File: config.mk
export PLATFORM = ihp-sg13g2
export DESIGN_NAME = fetch_unit
export DESIGN_NICKNAME = d
export VERILOG_FILES = /design/src/rtl/fetch_unit.sv
export SDC_FILE = /design/constraint.sdc
export NUM_CORES = 1
export LEC_CHECK = 0
export BUFFER_PORTS_ARGS = -buffer_cell sg13g2_buf_1
export CAP_MARGIN = 25
export CORE_MARGIN = 30
export CORE_UTILIZATION = 57
export DETAILED_ROUTE_END_ITERATION = 7
export GPL_ROUTABILITY_DRIVEN = 0
export GPL_TIMING_DRIVEN = 0
export PLACE_DENSITY = 0.86
export SLEW_MARGIN = 20
export SYNTH_ARGS = -nofsm -noshare
export SYNTH_HDL_FRONTEND = slang
export SYNTH_SLANG_ARGS = --single-unit
File: constraint.sdc
create_clock -name i_clk -period 1.7 [get_ports i_clk]
set_input_delay 0.085 -clock i_clk [delete_from_list [all_inputs] [get_ports i_clk]]
set_output_delay 0.085 -clock i_clk [all_outputs]
set_load 0.02 [all_outputs]
File: src/rtl/fetch_unit.sv
`default_nettype none
// ============================================================================
// Module   : fetch_unit
// Brief    : PC sequencer feeding a 2-entry {pc, instruction} queue to decode.
// Revision : 1.0 - initial release
// ============================================================================
module fetch_unit #(
    parameter int                   PC_WIDTH       = 64,
    parameter int                   MEM_ADDR_WIDTH = 10,
    parameter int                   DATA_WIDTH     = 32,
    parameter logic [PC_WIDTH-1:0]  RESET_PC       = '0
) (
    input  logic                      i_clk,
    input  logic                      i_rstn,
    output logic [MEM_ADDR_WIDTH-1:0] o_mem_addr,
    input  logic [DATA_WIDTH-1:0]     i_mem_data,
    input  logic                      i_redirect_valid,
    input  logic [PC_WIDTH-1:0]       i_redirect_pc,
    output logic                      o_instr_valid,
    output logic [DATA_WIDTH-1:0]     o_instr,
    output logic [PC_WIDTH-1:0]       o_instr_pc,
    input  logic                      i_instr_ready
);

    localparam logic [PC_WIDTH-1:0] c_pc_step   = PC_WIDTH'(4);
    localparam logic [1:0]          c_depth     = 2'd2;

    logic [PC_WIDTH-1:0]   r_pc;
    logic [1:0]            r_count;
    logic                  r_head;
    logic                  r_tail;
    logic [PC_WIDTH-1:0]   r_q_pc    [2];
    logic [DATA_WIDTH-1:0] r_q_instr [2];

    logic                  w_pop;
    logic                  w_push;
    logic                  w_unused_redirect_lsbs;

    // Redirect targets are word aligned; the low two bits carry no meaning.
    assign w_unused_redirect_lsbs = ^i_redirect_pc[1:0];

    assign o_mem_addr    = r_pc[MEM_ADDR_WIDTH+1:2];
    assign o_instr_valid = (r_count != 2'd0);
    assign o_instr       = r_q_instr[r_head];
    assign o_instr_pc    = r_q_pc[r_head];

    assign w_pop  = o_instr_valid & i_instr_ready;
    assign w_push = ~i_redirect_valid & ((r_count < c_depth) | w_pop);

    always_ff @(posedge i_clk) begin
        if (!i_rstn) begin
            r_pc    <= RESET_PC;
            r_count <= 2'd0;
            r_head  <= 1'b0;
            r_tail  <= 1'b0;
        end else if (i_redirect_valid) begin
            // A pop in this cycle is considered consumed; the queue is flushed.
            r_pc    <= {i_redirect_pc[PC_WIDTH-1:2], 2'b00};
            r_count <= 2'd0;
            r_head  <= 1'b0;
            r_tail  <= 1'b0;
        end else begin
            if (w_push) begin
                r_pc   <= r_pc + c_pc_step;
                r_tail <= ~r_tail;
            end
            if (w_pop) begin
                r_head <= ~r_head;
            end
            case ({w_push, w_pop})
                2'b10:   r_count <= r_count + 2'd1;
                2'b01:   r_count <= r_count - 2'd1;
                default: r_count <= r_count;
            endcase
        end
    end

    // Queue storage is not reset; validity is carried solely by r_count.
    always_ff @(posedge i_clk) begin
        if (w_push) begin
            r_q_pc[r_tail]    <= r_pc;
            r_q_instr[r_tail] <= i_mem_data;
        end
    end

endmodule
`default_nettype wire

==> results of run 1 <==
[Yosys cell counts (15+ instances only)]
cell / instances / share of area [%]
a21oi_1: 55 / 2.2
and2_1: 15 / 0.61
buf_1: 74 / 2.4
dfrbpq_1: 255 / 56
inv_1: 16 / 0.39
mux2_1: 266 / 22
nand2_1: 40 / 1.3
nand3_1: 20 / 0.82
nand4_1: 22 / 1.1
nor2_1: 32 / 1.0
o21ai_1: 73 / 3.0
xnor2_1: 35 / 2.3
xor2_1: 23 / 1.5
[layer usage]
metal   global-route usage [%]  vias to the layer above  share of wire, %
Metal4                   0.562                        0               4.0
Metal3                    15.1                      240                42
Metal2                    25.9                     4312                54
Metal1                       -                     4767                 -
Metal5                       0                        -                 0
[logic make-up (layout without fill, tap and decap cells)]
group	Yosys count	count (layout)	share of synthesized area, %
buf+inv	119	500	4.82
simple gates	184	184	7.71
flops	255	255	56.2
mux	268	268	21.9
other cells	2	257	0.0653
compound gates	134	134	5.53
xor+xnor	58	58	3.79
[through the flow]
step	utilization, %	hold WS [ns]	area [sq um]	TNS (ns)
global route	75.0	0.00178	29000	-0.00523
finish	75.0	0.0239	29000	0
CTS	74.6	0.000549	28900	0
global placement	66.0	0.272	25500	-0.131
floorplan	-	0.209	24100	0
detailed placement	67.1	0.276	25900	-23.25
[what timing repair did]
item	in CTS	in global routing
endpoints found under the setup margin	139	137
setup buffers	5	9
hold buffers	69	1
pin swaps	4	7
resized for setup	20	21
endpoints found under the hold margin	98	1
[critical path, stage by stage, from the launching register on]
cell and delay, ns:
dfrbpq_1 0.20, buf_8 0.09, nand4_1 0.15, nor4_2 0.16
buf_8 0.13, nand4_1 0.14, buf_4 0.12, buf_8 0.08
buf_4 0.10, nor2_1 0.09, xnor2_1 0.11, a21oi_1 0.09
[registers in the layout, indices dropped and copies added (netlist names), named ones only]
register	cells
r_head	1
r_q_pc	124
r_q_instr	64
r_pc	62
r_count	2
r_tail	1
[area by class of cell]
class                      count  area (sq um)
tie                          257          1870
sequential                   255         12500
timing repair buffer         341          3240
clock buffer                  41          1660
multi-input combinational    644          8690
inverter                      17          94.3
buffer                       100           969
clock inverter                 1          5.44
fill                        1533          9660
[power by group]
group	total (mW)	internal (mW)	switching (mW)
sequential	9.41	9.11	0.300
combinational	1.75	0.880	0.866
clock	4.82	3.12	1.70
[worst paths after layout]
kind	depth (start not counted)	startpoint	to	slack (ns)
setup / recovery	11	r_pc[11]	r_pc[41]	0.09
setup reg to reg	11	r_pc[11]	r_pc[41]	0.09
hold reg to reg	2	r_q_pc[1][54]	r_q_pc[1][54]	0.28
hold / removal	3	i_redirect_pc[34]	r_pc[34]	0.02
==> results.json, run 1 <==
{
  "status": "finished clean",
  "required_ns": 1.86,
  "area_growth_pct": 30.6,
  "final_common_cell": "buf_1",
  "grt_overflow": 0,
  "setup_viol": 0,
  "htreeDepth": 3,
  "synth-main-ff-cell": "dfrbpq_1",
  "num_io_pins": 207,
  "route.metal4.wl_mm": 2.06,
  "power_density_nw_per_um2": 551,
  "period_share_pct": 94.5,
  "syn-cell-area_sq_um": 22200,
  "synth_cell_types": 36,
  "crit_arrival_ns": 1.76,
  "worst_slack_ns": 0.0943,
  "final_cell_mix": "buf_1 (316), mux2_1 (266), dfrbpq_1 (255), tiehi (255), o21ai_1 (73)",
  "drtAntennaViolNets": 0,
  "crit_type": "flip-flop to flip-flop",
  "drive_gt1_share_pct": 7.31,
  "syn_area_per_cell_sq_um": 21.8,
  "final_nets": 1757,
  "drt_first_pass_iters": 5,
  "seq_area_frac_synth_pct": 56.2,
  "place_ws_ns": -0.555,
  "viasPerCell": 5.63,
  "vias": 9319,
  "worst_hold_path_type": "input port to flip-flop",
  "grt_max_degree": 9,
  "tightest_slew_ns": 0.335,
  "min_period_ns": 1.61,
  "netlist_instances": 1020,
  "wirelength_metal2_mm": 28.0,
  "drv_fanout": 0,
  "wl_mm": 51.7,
  "grt_pass1_wl_mm": 76.0,
  "fmax_ghz": 0.623,
  "power.total_mw": 16.0,
  "skew_ns": 0.00614,
  "antenna_found_initial": 0,
  "maxCapViolCount": 0,
  "drt_iter0_drc": 526,
  "wire_per_inst_um": 31.2,
  "path_clk_slew_ns": 0.03,
  "antenna_cells": 0,
  "dr_wl_metal3_mm": 21.7,
  "rows": 52,
  "numCtsBuffers": 41,
  "p_leak_nw": 835,
  "die_area_sq_um": 66300,
  "clk_latency_ns": 0.29,
  "cts_tree": "done",
  "ir_worst_vdd_uv": 8770,
  "io_buffers": 200,
  "ys_ff_latch": 255,
  "die_height_um": 257,
  "clk_path_buf_depth": 3,
  "post-dp-hpwl_mm": 38.6,
  "core_sq_um": 38700,
  "drc": 0,
  "end_kind": "flip-flop",
  "grt_pass1_vias": 9884,
  "grt.total_usage_pct": 10.1,
  "slew_headroom_pct": 86.6,
  "clockRootBuffer": "buf_8",
  "ys_warn_count": 1,
  "final_cells": 1656,
  "n_tap_cell": 0,
  "dp_cells": 1532,
  "die-width_um": 257,
  "start_util_pct": 57.5,
  "clock_sinks": 255,
  "final_hold_viol_count": 0,
  "cp-start-kind": "flip-flop",
  "critical_path.max_fanout": 8,
  "slew_viol_final": 0
}
No activity file was read; power rests on OpenSTA's default activity.
==> run 2, diff against run 1 <==
--- a/config.mk
+++ b/config.mk
@@ -8,10 +8,9 @@
 export BUFFER_PORTS_ARGS = -buffer_cell sg13g2_buf_1
 export CAP_MARGIN = 25
-export CORE_MARGIN = 30
-export CORE_UTILIZATION = 57
+export CORE_UTILIZATION = 60
 export DETAILED_ROUTE_END_ITERATION = 7
 export GPL_ROUTABILITY_DRIVEN = 0
 export GPL_TIMING_DRIVEN = 0
-export PLACE_DENSITY = 0.86
+export PLACE_DENSITY = 0.9
 export SLEW_MARGIN = 20
 export SYNTH_ARGS = -nofsm -noshare
==> constraint.sdc (replaced) <==
create_clock -name i_clk -period 2 [get_ports i_clk]
set_input_delay 0.3 -clock i_clk [delete_from_list [all_inputs] [get_ports i_clk]]
set_output_delay 0.3 -clock i_clk [all_outputs]
set_load 0.02 [all_outputs]
==> results.json, run 2 (synthesized netlist as in run 1, its figures left out) <==
{
  "status": "finished clean",
  "tightest_slew_ns": 0.466,
  "path_clk_slew_ns": 0.03,
  "die_height_um": 227,
  "final_cell_mix": "buf_1 (320), mux2_1 (266), dfrbpq_1 (255), tiehi (255), o21ai_1 (73)",
  "viasPerCell": 5.66,
  "swShare_pct": 17.8,
  "cp-start-kind": "flip-flop",
  "clock_sinks": 255,
  "hp-start": "i_redirect_pc[16]",
  "drive_gt1_share_pct": 6.29,
  "required_ns": 2.16,
  "regToRegSetupSlack_ns": 0.15,
  "clk_path_buf_depth": 3,
  "cts_tree": "done",
  "start_util_pct": 61.3,
  "final_nets": 1676,
  "fmax_ghz": 0.539,
  "power.internal_mw": 11.1,
  "setup_viol": 0,
  "final_cell_area_sq_um": 27700,
  "p_leak_nw": 742,
  "wire_per_inst_um": 29.3,
  "clk_latency_ns": 0.30,
  "power.total_mw": 13.5,
  "power_density_nw_per_um2": 487,
  "rows": 50,
  "worst_hold_path_type": "input port to flip-flop",
  "maxCapViolCount": 0,
  "switchingPower_mw": 2.39,
  "ir_worst_vdd_uv": 9330,
  "antenna_found_initial": 0,
  "cts_hold_buf": 0,
  "drtAntennaViolNets": 0,
  "grt_pass1_wl_mm": 69.0,
  "clockRootBuffer": "buf_8",
  "min_period_ns": 1.85,
  "grt_most_used_layer": "Metal2",
  "drc": 0,
  "grt.total_usage_pct": 11.6,
  "drt_first_pass_iters": 5,
  "critical_path.max_fanout": 8,
  "area_growth_pct": 24.5,
  "drv_fanout": 0,
  "pwr-share-comb_pct": 10.2,
  "holdPathStages": 3,
  "numCtsBuffers": 41,
  "largest_reg_flops": 124,
  "crit_arrival_ns": 2.01,
  "metal4_usage_pct": 0.423,
  "end_kind": "flip-flop",
  "cp-endpoint": "r_pc[41]",
  "use_metal2_pct": 29.2,
  "grt_pass1_vias": 9434,
  "top_regs": "r_q_pc x124, r_q_instr x64, r_pc x62",
  "grt_overflow": 0,
  "p_clk_share_pct": 30.4,
  "slew_headroom_pct": 81.4,
  "r2r-end": "r_pc[41]",
  "r2r_start": "r_pc[6]",
  "p_seq_share_pct": 59.4,
  "nFillCells": 1410,
  "drt_iter0_drc": 439,
  "grt_use_metal3_pct": 18.1,
  "grt_max_degree": 9,
  "die_area_sq_um": 51700,
  "skew_ns": 0.0134,
  "vias": 8915,
  "wl_mm": 46.1,
  "num_io_pins": 207,
  "rsz0062_at_grt": "no",
  "htreeDepth": 3,
  "crit_type": "flip-flop to flip-flop",
  "io_buffers": 200,
  "slew_viol_final": 0,
  "reg2reg_depth": 12,
  "die-width_um": 227,
  "core_sq_um": 36300,
  "antenna_cells": 0,
  "regMostFlops": "r_q_pc",
  "placed_cell_area_sq_um": 25900,
  "startpoint": "r_pc[6]",
  "post-dp-hpwl_mm": 36.5,
  "period_share_pct": 92.7,
  "final_common_cell": "buf_1",
  "final_hold_viol_count": 0,
  "n_tap_cell": 0
}
## run 2: final cells by class
type	count	area, sq um	area share, %
clock inverters	1	5.44	0.0197
tie cells	257	1870	6.74
flip-flops and latches	255	12500	45.2
repair buffers	259	1930	6.96
plain buffers	101	969	3.50
multi-input cells	644	8650	31.3
inverters	17	94.3	0.341
clock buffers	41	1660	6.01
## run 2: layer usage
metal,routed length (um),vias up
Metal1,-,4619
Metal2,24500,4060
Metal3,20000,234
Metal4,1550,2
Metal5,11,-
## run 2: worst max-delay path, stage by stage (launching register included)
cell,delay (ns)
dfrbpq_1,0.18
buf_2,0.11
nand4_1,0.13
buf_2,0.14
nor2_2,0.07
buf_1,0.19
nand4_1,0.19
buf_4,0.14
buf_8,0.08
buf_1,0.16
nor2_1,0.11
xnor2_1,0.11
a21oi_1,0.09
## run 2: power groups by stage
stage / Combinational (mW) / Clock (mW) / Sequential [mW]
floorplan: 0.962 / 0 / 7.95
global placement: 1.29 / 0 / 8.00
detailed placement: 1.35 / 0 / 8.05
CTS: 1.37 / 4.11 / 8.00
global route: 1.49 / 4.28 / 8.04
finish: 1.37 / 4.09 / 8.00
## run 2: worst min-delay path by stage
stage	slack (ns)	end
floorplan	0.26	r_q_pc[1][13]
global placement	0.27	r_q_pc[1][13]
detailed placement	0.28	r_q_pc[1][29]
CTS	0.18	r_pc[16]
global route	0.18	r_pc[16]
finish	0.21	r_pc[16]
## run 2: what timing repair did
action / 4_1_cts / 5_1_grt
setup endpoints to repair: 56 / 50
gates cloned: 0 / 0
resized for setup: 10 / 3
setup buffers: 0 / 2
pin swaps: 0 / 2
## run 2: per-stage QoR
stage	setup slack [ns]	hold WS [ns]	std cells	setup TNS, ns	utilization, %
2_1_floorplan	0.650	0.263	1275	0	-
3_3_place_gp	0.197	0.272	1475	0	70.4
3_5_place_dp	-0.441	0.281	1532	-8.44	71.5
4_1_cts	0.0268	0.182	1574	0	76.2
5_1_grt	0.00954	0.181	1575	0	76.2
6_report	0.146	0.207	1575	0	76.2
==> run 3, diff against run 2 <==
- clock period: 2 -> 2.2 ns (I/O delays scaled with it)
==> results.json, run 3 (synthesized netlist as in run 1, its figures left out) <==
{
  "crit_top_cell": "buf_1",
  "antenna_found_initial": 0,
  "grt_max_degree": 9,
  "wire_per_inst_um": 29.2,
  "n_tap_cell": 0,
  "final_hold_viol_count": 0,
  "final_cell_area_sq_um": 27600,
  "postCtsSetupBuffers": 0,
  "fmax_ghz": 0.489,
  "final_nets": 1675,
  "viasPerCell": 5.67,
  "holdPathStages": 3,
  "largest_reg_flops": 124,
  "drc": 0,
  "crit_type": "flip-flop to output port",
  "drtAntennaViolNets": 0,
  "place_ws_ns": -0.271,
  "power.total_mw": 12.2,
  "worst_slack_ns": 0.154,
  "top_regs": "r_q_pc x124, r_q_instr x64, r_pc x62",
  "tightest_slew_ns": 0.486,
  "cp-start-kind": "flip-flop",
  "clock_sinks": 255,
  "critical_path.max_fanout": 8,
  "cp-endpoint": "o_instr[5]",
  "setup_viol": 0,
  "die_height_um": 227,
  "post-dp-hpwl_mm": 36.5,
  "regToRegSetupSlack_ns": 0.29,
  "cp_slowest_stage_delay_ns": 0.25,
  "setup_tns_ns": 0,
  "reg2reg_depth": 9,
  "path_clk_slew_ns": 0.03,
  "vias": 8919,
  "slew_headroom_pct": 80.6,
  "clockRootBuffer": "buf_8",
  "grt.total_usage_pct": 11.6,
  "clk_latency_ns": 0.30,
  "io_buffers": 200,
  "holdWs_ns": 0.237,
  "clk_path_buf_depth": 3,
  "skew_ns": 0.0139,
  "regMostFlops": "r_q_pc",
  "period_share_pct": 93.0,
  "status": "finished clean",
  "die_area_sq_um": 51700,
  "min_period_ns": 2.05,
  "r2r_start": "r_pc[11]",
  "numCtsBuffers": 41,
  "htreeDepth": 3,
  "drt_first_pass_iters": 5,
  "cpMaxStageDelayCell": "buf_1",
  "core_sq_um": 36300,
  "drt_iter0_drc": 427,
  "worst_hold_path_type": "input port to flip-flop",
  "end_kind": "output port",
  "multiInputGateArea_sq_um": 8650,
  "slew_viol_final": 0,
  "wl_mm": 46.0,
  "rows": 50,
  "nFillCells": 1415,
  "rsz0062_at_grt": "no",
  "die-width_um": 227,
  "grt_pass1_wl_mm": 68.9,
  "final_common_cell": "buf_1",
  "area_growth_pct": 24.3,
  "p_leak_nw": 743,
  "maxCapViolCount": 0,
  "final_cell_mix": "buf_1 (326), mux2_1 (266), dfrbpq_1 (255), tiehi (255), o21ai_1 (73)",
  "cts_tree": "done",
  "start_util_pct": 61.3,
  "ir_worst_vdd_uv": 8620,
  "cts_hold_buf": 0,
  "power_density_nw_per_um2": 443,
  "grt_overflow": 0,
  "seqCellArea_sq_um": 12500,
  "drive_gt1_share_pct": 5.84,
  "grt_pass1_vias": 9421,
  "crit_chain": "buf_1, buf_1, buf_2, buf_1, buf_1, mux2_1, buf_1",
  "r2r-end": "r_pc[33]",
  "drv_fanout": 0,
  "required_ns": 1.87,
  "antenna_cells": 0,
  "placed_cell_area_sq_um": 25900,
  "num_io_pins": 207,
  "crit_arrival_ns": 1.72
}
## run 3: cell count changes in the layout (fill, tap and decap cells not counted)
cell   change
buf_4      -2
buf_8      -1
buf_2      -4
buf_1      +6
## run 3: worst min-delay path by stage
| stage | startpoint | to | slack, ns |
|---|---|---|---|
| after floorplan | r_q_pc[1][13] | r_q_pc[1][13] | 0.26 |
| after global placement | r_q_pc[1][13] | r_q_pc[1][13] | 0.27 |
| after detailed placement | r_q_pc[1][29] | r_q_pc[1][29] | 0.28 |
| after CTS | i_redirect_pc[16] | r_pc[16] | 0.21 |
| after global routing | i_redirect_pc[16] | r_pc[16] | 0.21 |
| final | i_redirect_pc[16] | r_pc[16] | 0.24 |
## run 3: timing repair
| action | in CTS | in global routing |
|---|---|---|
| pin swaps | 0 | 0 |
| gates resized for setup | 1 | 4 |
| endpoints found under the setup margin | 13 | 22 |
## run 3: critical path: cells and delay by family (launching register included)
kind | cells | cell delay [ns]
multiplexers | 1 | 0.23
flip-flops | 1 | 0.17
buffers and inverters | 6 | 1.02
## run 3: report_power, final
part,total (mW),switching [mW],internal (mW)
Sequential,7.27,0.231,7.04
Combinational,1.25,0.636,0.610
Clock,3.72,1.31,2.41
## run 3: area by class of cell
class | instances | area share, %
flip-flops and latches | 255 | 45.2
multi-input cells | 644 | 31.3
repair buffers | 257 | 6.79
tie cells | 257 | 6.75
clock buffers | 41 | 6.02
plain buffers | 102 | 3.53
inverters | 17 | 0.342
clock inverters | 1 | 0.0197
## run 3: metal layers
layer,global-route usage (%),wire (um),vias to the layer above
Metal1,-,-,4616
Metal5,0,0,-
Metal3,18.1,20000,230
Metal2,29.1,24700,4073
Metal4,0.423,1340,0
## run 3: metrics by stage
stage / util, % / std cells
3_3_place_gp: 70.4 / 1475
5_1_grt: 76.1 / 1574
6_report: 76.1 / 1574
3_5_place_dp: 71.5 / 1532
4_1_cts: 76.1 / 1574
2_1_floorplan: - / 1275
